===== src/rtl/latch_exerciser_if.sv =====
// Drive/observe bundle between the exerciser and a D latch with preset/clear.
// The exerciser owns d/en/prst/rst; the latch under test returns q/qb.
interface latch_exerciser_if;
   logic d;
   logic en;
   logic prst;
   logic rst;
   logic q;
   logic qb;

   modport master (
      output d,
      output en,
      output prst,
      output rst,
      input  q,
      input  qb
   );

   modport slave (
      input  d,
      input  en,
      input  prst,
      input  rst,
      output q,
      output qb
   );
endinterface


===== src/rtl/latch_exerciser.sv =====
// Self-checking driver for a D latch with preset/clear: runs clear, preset,
// then write/hold for each of 8 pattern bits and reports pass/err_count/first_fail.
//
// state   | meaning
// --------+-----------------------------------------------------------
// S_IDLE  | all drives low, waiting for start
// S_CLR   | rst high for 2 cycles, check q=0/qb=1 at the end
// S_PRE   | prst high for 2 cycles, check q=1/qb=0 at the end
// S_SETUP | d = current bit, en low
// S_OPEN  | d = current bit, en high, check q follows d
// S_HOLD  | en low, d inverted, check q still holds the bit
// S_DONE  | one-cycle done pulse, pass valid
module latch_exerciser (
   input  logic                 clk,
   input  logic                 rst_n,
   input  logic                 start,
   input  logic [7:0]           pattern,
   latch_exerciser_if.master    lat,
   output logic                 busy,
   output logic                 done,
   output logic                 pass,
   output logic [3:0]           err_count,
   output logic [4:0]           first_fail
);

   typedef enum logic [2:0] {
      S_IDLE,
      S_CLR,
      S_PRE,
      S_SETUP,
      S_OPEN,
      S_HOLD,
      S_DONE
   } state_t;

   localparam logic [4:0] NO_FAIL = 5'h1F;

   state_t      state;
   state_t      state_nxt;
   logic        tmr;
   logic        tmr_nxt;
   logic [2:0]  bit_cnt;
   logic [2:0]  bit_cnt_nxt;
   logic [7:0]  sreg;
   logic [7:0]  sreg_nxt;
   logic [4:0]  chk_id;
   logic [4:0]  chk_id_nxt;

   logic        chk_en;
   logic        exp_q;
   logic        chk_fail;

   logic        d_nxt;
   logic        en_nxt;
   logic        prst_nxt;
   logic        rst_nxt;
   logic        busy_nxt;
   logic        done_nxt;
   logic        pass_nxt;
   logic [3:0]  err_nxt;
   logic [4:0]  first_nxt;

   always_ff @(posedge clk or negedge rst_n) begin
      if (!rst_n) begin
         state      <= S_IDLE;
         tmr        <= 1'b0;
         bit_cnt    <= 3'd0;
         sreg       <= 8'd0;
         chk_id     <= 5'd0;
         lat.d      <= 1'b0;
         lat.en     <= 1'b0;
         lat.prst   <= 1'b0;
         lat.rst    <= 1'b0;
         busy       <= 1'b0;
         done       <= 1'b0;
         pass       <= 1'b0;
         err_count  <= 4'd0;
         first_fail <= NO_FAIL;
      end else begin
         state      <= state_nxt;
         tmr        <= tmr_nxt;
         bit_cnt    <= bit_cnt_nxt;
         sreg       <= sreg_nxt;
         chk_id     <= chk_id_nxt;
         lat.d      <= d_nxt;
         lat.en     <= en_nxt;
         lat.prst   <= prst_nxt;
         lat.rst    <= rst_nxt;
         busy       <= busy_nxt;
         done       <= done_nxt;
         pass       <= pass_nxt;
         err_count  <= err_nxt;
         first_fail <= first_nxt;
      end
   end

   // Sequencing: 2-cycle phases use a down-counter, bits use a down-counter from 7.
   always_comb begin
      state_nxt   = state;
      tmr_nxt     = tmr;
      bit_cnt_nxt = bit_cnt;
      sreg_nxt    = sreg;
      chk_en      = 1'b0;
      exp_q       = 1'b0;

      case (state)
         S_IDLE: begin
            if (start) begin
               state_nxt   = S_CLR;
               tmr_nxt     = 1'b1;
               bit_cnt_nxt = 3'd7;
               sreg_nxt    = pattern;
            end
         end
         S_CLR: begin
            if (tmr == 1'b0) begin
               chk_en    = 1'b1;
               exp_q     = 1'b0;
               state_nxt = S_PRE;
               tmr_nxt   = 1'b1;
            end else begin
               tmr_nxt = tmr - 1'b1;
            end
         end
         S_PRE: begin
            if (tmr == 1'b0) begin
               chk_en    = 1'b1;
               exp_q     = 1'b1;
               state_nxt = S_SETUP;
            end else begin
               tmr_nxt = tmr - 1'b1;
            end
         end
         S_SETUP: begin
            state_nxt = S_OPEN;
         end
         S_OPEN: begin
            chk_en    = 1'b1;
            exp_q     = sreg[0];
            state_nxt = S_HOLD;
         end
         S_HOLD: begin
            chk_en   = 1'b1;
            exp_q    = sreg[0];
            sreg_nxt = {1'b0, sreg[7:1]};
            if (bit_cnt == 3'd0) begin
               state_nxt = S_DONE;
            end else begin
               bit_cnt_nxt = bit_cnt - 3'd1;
               state_nxt   = S_SETUP;
            end
         end
         S_DONE: begin
            state_nxt = S_IDLE;
         end
         default: begin
            state_nxt = S_IDLE;
         end
      endcase
   end

   // Outputs are registered, so they are decoded from the state being entered.
   always_comb begin
      d_nxt    = 1'b0;
      en_nxt   = 1'b0;
      prst_nxt = 1'b0;
      rst_nxt  = 1'b0;
      busy_nxt = 1'b1;
      done_nxt = 1'b0;

      case (state_nxt)
         S_IDLE: begin
            busy_nxt = 1'b0;
         end
         S_CLR: begin
            rst_nxt = 1'b1;
         end
         S_PRE: begin
            prst_nxt = 1'b1;
         end
         S_SETUP: begin
            d_nxt = sreg_nxt[0];
         end
         S_OPEN: begin
            d_nxt  = sreg_nxt[0];
            en_nxt = 1'b1;
         end
         S_HOLD: begin
            d_nxt = ~sreg_nxt[0];
         end
         S_DONE: begin
            busy_nxt = 1'b0;
            done_nxt = 1'b1;
         end
         default: begin
            busy_nxt = 1'b0;
         end
      endcase
   end

   assign chk_fail = chk_en && ((lat.q != exp_q) || (lat.qb != ~exp_q));

   always_comb begin
      err_nxt    = err_count;
      first_nxt  = first_fail;
      pass_nxt   = pass;
      chk_id_nxt = chk_id;

      if ((state == S_IDLE) && start) begin
         err_nxt    = 4'd0;
         first_nxt  = NO_FAIL;
         pass_nxt   = 1'b0;
         chk_id_nxt = 5'd0;
      end else if (chk_en) begin
         chk_id_nxt = chk_id + 5'd1;
         if (chk_fail) begin
            if (err_count != 4'hF) begin
               err_nxt = err_count + 4'd1;
            end
            if (first_fail == NO_FAIL) begin
               first_nxt = chk_id;
            end
         end
      end

      // Verdict includes the final HOLD check taken on the same edge.
      if (state_nxt == S_DONE) begin
         pass_nxt = (err_nxt == 4'd0);
      end
   end

endmodule


===== src/flat_wrapper.sv =====
// flat-port wrapper written by rule: the top's interface ports become plain ports
module latch_exerciser_flat 
  (clk, rst_n, start, pattern, busy, done, pass, err_count, first_fail, lat_d, lat_en, lat_prst, lat_rst, lat_q, lat_qb);
  latch_exerciser_if lat_i ();
  input  logic clk;
  input  logic rst_n;
  input  logic start;
  input  logic [7:0] pattern;
  output logic busy;
  output logic done;
  output logic pass;
  output logic [3:0] err_count;
  output logic [4:0] first_fail;
  output wire logic [$bits(lat_i.d)-1:0] lat_d;
  output wire logic [$bits(lat_i.en)-1:0] lat_en;
  output wire logic [$bits(lat_i.prst)-1:0] lat_prst;
  output wire logic [$bits(lat_i.rst)-1:0] lat_rst;
  input wire logic [$bits(lat_i.q)-1:0] lat_q;
  input wire logic [$bits(lat_i.qb)-1:0] lat_qb;
  assign lat_d = lat_i.d;
  assign lat_en = lat_i.en;
  assign lat_prst = lat_i.prst;
  assign lat_rst = lat_i.rst;
  assign lat_i.q = lat_q;
  assign lat_i.qb = lat_qb;
  latch_exerciser u_core (.clk(clk), .rst_n(rst_n), .start(start), .pattern(pattern), .lat(lat_i), .busy(busy), .done(done), .pass(pass), .err_count(err_count), .first_fail(first_fail));
endmodule

===== config.mk =====
export PLATFORM = asap7
export DESIGN_NAME = latch_exerciser_flat
export DESIGN_NICKNAME = d
export VERILOG_FILES = /design/src/rtl/latch_exerciser_if.sv /design/src/rtl/latch_exerciser.sv /design/src/flat_wrapper.sv
export SDC_FILE = /design/constraint.sdc
export NUM_CORES = 1
export LEC_CHECK = 0
export BUFFER_PORTS_ARGS = -buffer_cell BUFx2_ASAP7_75t_R
export CAP_MARGIN = 10
export CORE_ASPECT_RATIO = 1.2
export CORE_MARGIN = 1
export CORE_UTILIZATION = 55
export CORNER = WC
export DETAILED_ROUTE_END_ITERATION = 10
export PLACE_DENSITY_LB_ADDON = 0.1
export SYNTH_ARGS = -nofsm -noshare
export SYNTH_HDL_FRONTEND = slang
export SYNTH_SLANG_ARGS = --single-unit

===== constraint.sdc =====
# times in ps, capacitances in fF
create_clock -name clk -period 1160 [get_ports clk]
set_input_delay 232 -clock clk [delete_from_list [all_inputs] [get_ports clk]]
set_output_delay 232 -clock clk [all_outputs]
set_load 2 [all_outputs]

* Word-level counts from Yosys, hierarchy flattened
Cells that the tools add are included.
** Storage, ports and cells
- Register bits after elaboration :: 36
- Word-level logic and storage cells :: 93
- Bits of input ports :: 13
** Cells by class
- Reductions and logical operators :: 20
- Equal/unequal tests :: 17
- Add/sub/neg operators :: 4
- Bitwise gates (word level) :: 2
- Multiplexer cells :: 35
** Operators with widths (count)
- $mux 5 :: 6
- $mux 3 :: 6
- $pmux 3 s6 :: 1
- $mux 4 :: 4
- $pmux 8 s2 :: 1
- $eq 3x3->1 const B :: 5
- $eq 3x2->1 const B :: 4
- $mux 1 :: 11
- $reduce_bool 2->1 :: 5
- $mux 8 :: 1
- $eq 3x1->1 const B :: 2
- $logic_not 3->1 :: 2
- $pmux 1 s2 :: 3
- $pmux 3 s2 :: 1
- $reduce_and 3->1 :: 2
- $reduce_or 2->1 :: 3
- $add 5x1->5 const B :: 1
- $eq 5x5->1 const B :: 1
- $reduce_or 5->1 :: 1
- $add 4x1->4 const B :: 1
- $logic_not 4->1 :: 1
- $ne 2x2->1 const B :: 2
- $ne 4x4->1 const B :: 1
- $reduce_and 2->1 :: 2
- 8 further kinds :: 11

* Longest topological paths before layout
Gate-level depths: netlist of the first run.
- Depth in word-level cells :: 12
- Gate-level depth with buffers :: 8
- Gate-level depth less buffers :: 6

* Worst setup path after synthesis of the first run
Ideal clock, no wire load.
- Path type :: reg2reg
- Start point :: register u_core.state[2]
- End point :: register u_core.err_count[2]
- Setup slack :: 627.5 ps
- Stages on the path, launching flop included :: 9
- Arrival time :: 521.9 ps
- Data required time :: 1149.4 ps
- Period minus slack after synthesis :: 532.5 ps
- Library setup time :: 10.6 ps
- Path through :: DFFASRHQNx1 NAND2x2 OR3x1 OA211x2 BUFx6f OR4x1 OR3x1 OA211x2 BUFx6f
** On the way
- Cells in the longest elaborated chain, start to end :: 10
** RTL lines
- start, declared :: line latch_exerciser.sv:38 : state_t state;
- start signal, assigned :: line latch_exerciser.sv:80 : state <= state_nxt;
- $eq 3x3->1 :: line latch_exerciser.sv:106 : case (state)
- $reduce_or 2->1 (no source line)
- $pmux 1 s2 :: line latch_exerciser.sv:106
- $not 1->1 :: line latch_exerciser.sv:201 : assign chk_fail = chk_en && ((lat.q != exp_q) || (lat.qb != ~exp_q));
- $ne 1x1->1 :: line latch_exerciser.sv:201
- $logic_or 1x1->1 :: line latch_exerciser.sv:201
- $logic_and 1x1->1 :: line latch_exerciser.sv:201
- $mux 4 :: line latch_exerciser.sv:216 : if (chk_fail) begin
- $mux 4 :: line latch_exerciser.sv:214 : end else if (chk_en) begin
- $mux 4 * :: line latch_exerciser.sv:209 : if ((state == S_IDLE) && start) begin
- named net u_core.err_nxt[2] :: line latch_exerciser.sv:60 : logic [3:0] err_nxt;
- end signal, assigned :: line latch_exerciser.sv:92 : err_count <= err_nxt;
- end, declared :: line latch_exerciser.sv:22 : output logic [3:0] err_count,
Mark *: on every way through the listed nets, which the timed path passes. The rest lies on a longest branch.
A chain may end at the register's enable or synchronous reset.

* Worst setup path after layout of the first run
- Start point :: register u_core.state[1]
- End point :: register u_core.err_count[2]
** On the way
- Cells in the longest elaborated chain, start to end :: 10
** RTL lines (line)
- $eq 3x3->1 :: latch_exerciser.sv:106
- $reduce_or 2->1 (no source line)
- $pmux 1 s2 :: latch_exerciser.sv:106
- $not 1->1 :: latch_exerciser.sv:201
- $ne 1x1->1 :: latch_exerciser.sv:201
- $logic_or 1x1->1 :: latch_exerciser.sv:201
- $logic_and 1x1->1 :: latch_exerciser.sv:201
- $mux 4 :: latch_exerciser.sv:216
- $mux 4 :: latch_exerciser.sv:214
- $mux 4 * :: latch_exerciser.sv:209
Mark *: on every way between the ends. The rest lies on a longest branch, timed or not.

==> results.sh, run 1 <==
export IMPL_setup_tns_ps=0
export IMPL_slew_viol_final=0
export IMPL_critical_path_arrival_ps=597
export IMPL_status="complete, no violations"
export IMPL_hold_viol_final=0
export IMPL_drive_gt1_share_pct=20.8
export IMPL_cp_required_ps=1231
export IMPL_cp_top_family="simple AND/OR/NAND/NOR gates"
export IMPL_async_reset_ff_share_pct=100
export IMPL_whs_ps=82.6
export IMPL_dieArea_um2=79.8
export IMPL_drc=0
export IMPL_hpwl_um=331
export IMPL_start_util_pct=57.8
export IMPL_antenna_left=0
export IMPL_maxCapViolCount=0
export IMPL_tightest_slew_ps=257
export IMPL_crit_slowest_cell="DFFASRHQNx1"
export IMPL_overflow=0
export IMPL_place_ws_ps=599
export IMPL_grt_pass1_wl_um=737
export IMPL_ys_ff_latch=36
export IMPL_avgRoutedWirePerCell_um=1.48
export IMPL_grt_pass1_vias=1712
export IMPL_grt_start_max_net_pins=37
export IMPL_globalplace_congestion=0.523
export IMPL_clk_latency_ps=77
export IMPL_viasPerCell=6.00
export IMPL_hold_path_class="reg2reg"
export IMPL_die_h_um=9.59
export IMPL_n_antenna_cell=0
export IMPL_synthToLayoutAreaGrowth_pct=18.2
export IMPL_worstPathMaxFanout=11
export IMPL_fin_crit_sh_pct=45.4
export IMPL_dr_wl_m3_um=232
export IMPL_clockBufferDepth=2
export IMPL_fin_util_pct=68.3
export IMPL_layout_nets=252
export IMPL_max_freq_mhz=1900
export IMPL_cts_tree="done"
export IMPL_crit_path_start_kind="register"
export IMPL_rsz0062_at_grt="no"
export IMPL_synth_warnings=1
export IMPL_yosysSeqAreaShare_pct=51.7
export IMPL_h_tree_depth=2
export IMPL_slew_headroom_pct=19.7
export IMPL_power_density_nw_per_um2=4190
export IMPL_wl_m4_um=39
export IMPL_fp_dieW_um=8.32
export IMPL_netlist_area_um2=26.4
export IMPL_core_area_um2=45.7
export IMPL_drt_first_iter_violations=23
export IMPL_cts_sinks=36
export IMPL_vias=1763
export IMPL_syn_inst=181
export IMPL_yosysUniqueCellTypes=28
export IMPL_clockRootBuffer="BUFx2"
export IMPL_finalSetupViolations=0
export IMPL_final_cell_mix="DFFASRHQNx1 (36), TIEHIx1 (36), INVx1 (35), BUFx2 (35), AND3x1 (17)"
export IMPL_critical_path_max_stage_delay_ps=153
export IMPL_dp_cells=286
export IMPL_worstPathCellList="OR3x1 > OA211x2 > OR4x1 > OR3x1 > OA211x2"
export IMPL_numCtsBuffers=5
export IMPL_post_cts_setup_buffer_count=0
export IMPL_cts_hold_buffers=0
export IMPL_crit_buf_inv=0
export IMPL_grt_use_total_pct=7.42
export IMPL_avgSynthCellArea_um2=0.146
export IMPL_ir_drop_mv=0.781
export IMPL_firstDrtPassIters=2
export IMPL_min_period_ps=526
export IMPL_leakage_nw=266
export IMPL_final_fill_count=253
export IMPL_drt_total_wl_um=436
export IMPL_setup_ws_ps=634
export IMPL_portBuffers=28
export IMPL_fin_cells=294
export IMPL_path_clk_slew_ps=47
export IMPL_synth_ff_type="DFFASRHQNx1"
export IMPL_post_cts_resized=0
export IMPL_row_count=27
export IMPL_crit_path_end_kind="register"
export IMPL_drt_m2_wl_um=144
export IMPL_io_pins=29
export IMPL_criticalPathCategory="reg2reg"
export IMPL_clock_skew_ps=7.57
==> registers in the layout (all words and copies together), names as in the netlist <==
| name | cells |
|---|---|
| u_core.bit_cnt | 3 |
| u_core.busy | 1 |
| u_core.chk_id | 5 |
| u_core.done | 1 |
| u_core.err_count | 4 |
| u_core.first_fail | 5 |
| u_core.lat.d | 1 |
| u_core.lat.en | 1 |
| u_core.lat.prst | 1 |
| u_core.lat.rst | 1 |
| u_core.pass | 1 |
| u_core.sreg | 8 |
| u_core.state | 3 |
| u_core.tmr | 1 |
==> cell families (layout without fill, tap and decap cells) <==
group / after synthesis / in the layout / share of synthesized area, %
AO/OA/AOI/OAI: 42 / 42 / 18.7
XOR/XNOR: 2 / 2 / 1.22
buffers and inverters: 47 / 71 / 9.67
flip-flops: 36 / 36 / 51.7
other: 1 / 36 / 0.166
AND/OR/NAND/NOR: 53 / 53 / 18.5
==> final cells by class <==
class	count	area (µm²)	area share, %
Timing Repair Buffer	28	2.04	6.54
Sequential cell	36	13.6	43.7
Inverter	35	1.53	4.91
Multi-Input combinational cell	97	10.1	32.5
Tie cell	36	1.57	5.05
Clock buffer	8	0.685	2.20
Tap cell	54	1.57	5.05
==> through the flow <==
stage	instance area (µm²)	power, mW
after floorplan	27.9	0.111
after global placement	30.5	0.115
after detailed placement	30.5	0.116
after CTS	31.2	0.131
after global routing	31.2	0.136
final	31.2	0.131
==> final timing paths <==
check	startpoint	end	slack (ps)	depth (start not counted)
max in group asynchronous	rst_n	u_core.first_fail[2]	850	1
min in group asynchronous	rst_n	u_core.chk_id[4]	194	1
worst max-delay path	u_core.state[1]	u_core.err_count[2]	634	5
worst max register to register	u_core.state[1]	u_core.err_count[2]	634	5
worst min register to register	u_core.first_fail[3]	u_core.first_fail[3]	83	1
worst min-delay path	u_core.first_fail[3]	u_core.first_fail[3]	83	1
==> cells in the mapped netlist, drive strengths merged (2+ instances only) <==
| library cell | number | area share [%] |
|---|---|---|
| AND4 | 2 | 0.77 |
| BUF | 12 | 3.9 |
| OR3 | 11 | 3.6 |
| AND3 | 17 | 5.6 |
| AO22 | 7 | 3.5 |
| AO21 | 13 | 4.3 |
| NAND2 | 9 | 3.2 |
| INV | 35 | 5.8 |
| XOR2 | 2 | 1.2 |
| OAI21 | 11 | 4.9 |
| OR4 | 2 | 0.77 |
| DFFASRHQN | 36 | 52 |
| AND2 | 4 | 1.3 |
| OA211 | 4 | 1.8 |
| NOR2 | 5 | 1.7 |
==> layer usage <==
layer | track usage, % | part of all wire, % | up-vias
M3 | 15.9 | 53 | 112
M2 | 14.6 | 33 | 951
M6 | 0 | 0 | 0
M4 | 2.53 | 8.9 | 24
M5 | 3.22 | 4.6 | 0
M1 | - | - | 676
M7 | 0 | 0 | -
==> power breakdown <==
part,internal [mW],total (mW),leakage (nW),switching (mW)
sequential,0.0426,0.0526,83.3,0.00985
combinational,0.0299,0.0624,173,0.0323
clock,0.00699,0.0158,9.90,0.00880
Power figures use the tool's default switching activity.
==> inputs of run 2 (changes only) <==
Settings changed: CORE_UTILIZATION 55 to 52.
Clock period 1160 ps to 445 ps, I/O delays scaled along.
==> run 2 against run 1 <==
The run now ends with negative setup slack unresolved. Die area rose by 4.5%. Combinational power rose to 3.0 times the previous value. First-iteration DRC count rose by 30%. Sequential share of layout area fell by 2.1 points. Sequential power rose to 2.5 times the previous value. Cell count rose by 7.1%. Maximum frequency rose by 18%. Setup slack got worse by 640 ps. Utilization fell by 0.83 points. Clock power rose to 2.8 times the previous value. Critical path type unchanged. Critical endpoint unchanged.
==> results.sh, run 2 (synthesis gave the netlist of run 1 again) <==
export IMPL_top_register="u_core.sreg"
export IMPL_grt_start_max_net_pins=37
export IMPL_status="complete, but fails checks"
export IMPL_setup_tns_ps=-1.63
export IMPL_cts_tree="done"
export IMPL_min_period_ps=447
export IMPL_power_density_nw_per_um2=11000
export IMPL_r2r_slack_ps=-2
export IMPL_layout_nets=272
export IMPL_start_util_pct=54.3
export IMPL_largest_reg_flops=8
export IMPL_rsz0062_at_grt="yes"
export IMPL_final_cell_mix="BUFx2 (50), DFFASRHQNx1 (36), TIEHIx1 (36)"
export IMPL_numCtsBuffers=5
export IMPL_row_count=28
export IMPL_finalSetupViolations=1
export IMPL_n_antenna_cell=0
export IMPL_cp_required_ps=517
export IMPL_fin_crit_sh_pct=100
export IMPL_reg_top3="u_core.sreg x8, u_core.chk_id x5, u_core.first_fail x5"
export IMPL_viasPerCell=5.90
export IMPL_tightest_slew_ps=252
export IMPL_maxCapViolCount=0
export IMPL_drt_total_wl_um=444
export IMPL_die_h_um=9.80
export IMPL_crit_path_end_kind="register"
export IMPL_dieArea_um2=83.4
export IMPL_critical_path_arrival_ps=519
export IMPL_drt_first_iter_violations=30
export IMPL_avgRoutedWirePerCell_um=1.41
export IMPL_crit_path_start_kind="register"
export IMPL_fin_cells=315
export IMPL_antenna_left=0
export IMPL_path_clk_slew_ps=48
export IMPL_worstPathMaxFanout=5
export IMPL_vias=1860
export IMPL_wl_m4_um=48
export IMPL_clock_skew_ps=7.07
export IMPL_core_area_um2=48.6
export IMPL_drive_gt1_share_pct=26.6
export IMPL_grt_pass1_vias=1718
export IMPL_ir_drop_mv=2.49
export IMPL_globalplace_congestion=0.515
export IMPL_clk_latency_ps=76
export IMPL_firstDrtPassIters=3
export IMPL_dp_cells=306
export IMPL_leakage_nw=294
export IMPL_final_common_cell="BUFx2"
export IMPL_drt_m2_wl_um=160
export IMPL_slew_viol_final=0
export IMPL_setup_ws_ps=-1.63
export IMPL_dr_wl_m3_um=220
export IMPL_fp_dieW_um=8.50
export IMPL_synthToLayoutAreaGrowth_pct=24.3
export IMPL_clockBufferDepth=2
export IMPL_portBuffers=28
export IMPL_violations="negative setup slack"
export IMPL_crit_slowest_cell="DFFASRHQNx1"
export IMPL_slew_headroom_pct=21.2
export IMPL_cp_top_family="simple AND/OR/NAND/NOR gates"
export IMPL_hpwl_um=338
export IMPL_place_ws_ps=-3.22
export IMPL_io_pins=29
export IMPL_whs_ps=36.9
export IMPL_hold_path_class="in2reg"
export IMPL_hold_viol_final=0
export IMPL_crit_buf_inv=0
export IMPL_max_freq_mhz=2240
export IMPL_clockRootBuffer="BUFx2"
export IMPL_h_tree_depth=2
export IMPL_cts_hold_buffers=0
export IMPL_critical_path_max_stage_delay_ps=115
export IMPL_worstPathCellList="NAND2x2 > OR3x1 > OA211x2 > OR4x1 > OR3x1 > OA211x2"
export IMPL_grt_use_total_pct=6.99
export IMPL_cts_sinks=36
export IMPL_grt_pass1_wl_um=731
export IMPL_criticalPathCategory="reg2reg"
export IMPL_drc=0
export IMPL_overflow=0
export IMPL_fin_util_pct=67.5
==> run 2: changes by cell type in the layout (fill, tap and decap cells not counted), sizes merged <==
cell,delta
BUF,+19
==> run 2: repair_timing <==
action | 4_1_cts | 5_1_grt
endpoints found under the setup margin | 4 | 2
gates resized for setup | 0 | 1
pin swaps | 2 | 6
setup buffers | 1 | 1
endpoints found under the hold margin | 0 | 0
==> run 2: area by class of cell <==
cell class	instances	area (µm²)
clock buffer	7	0.714
fill	270	15.8
inverter	35	1.53
multi-input combinational	97	10.1
sequential	36	13.6
tap	56	1.63
tie	36	1.57
timing repair buffer	48	3.54
==> run 2: metrics by stage <==
stage / total power [mW] / cell area, µm²
finish: 0.362 / 32.8
global placement: 0.315 / 31.9
floorplan: 0.289 / 27.9
global route: 0.376 / 32.8
CTS: 0.360 / 32.7
detailed placement: 0.316 / 31.9
==> run 2: worst paths after layout <==
path                                      start                   end  cells past startpoint
min in group asynchronous                 rst_n           u_core.done                      1
setup reg to reg                u_core.state[0]   u_core.err_count[2]                      6
hold reg to reg            u_core.first_fail[0]  u_core.first_fail[0]                      1
setup / recovery                u_core.state[0]   u_core.err_count[2]                      6
hold / removal                       pattern[7]        u_core.sreg[7]                      2
max in group asynchronous                 rst_n  u_core.first_fail[4]                      1
==> run 2: worst register-to-register path: cells and delay by family, from the launching register on <==
| kind | cells | stage delay, ps |
|---|---|---|
| and+or+nand+nor | 4 | 212 |
| AOI/OAI and AO/OA | 2 | 117 |
| DFF | 1 | 115 |
==> run 2: power by group <==
part	total (mW)	internal, mW	switching, mW
clock network	0.0436	0.0208	0.0229
logic	0.185	0.0923	0.0925
registers	0.133	0.111	0.0220
total	0.362	0.224	0.137
==> run 2: routing by layer <==
metal	track usage (%)	vias to the layer above	share of wire, %
M1	-	715	-
M2	15.5	1041	36
M3	13.7	90	50
M4	2.90	14	11
M5	2.28	0	3.4
M6	0	0	0
M7	0	-	0
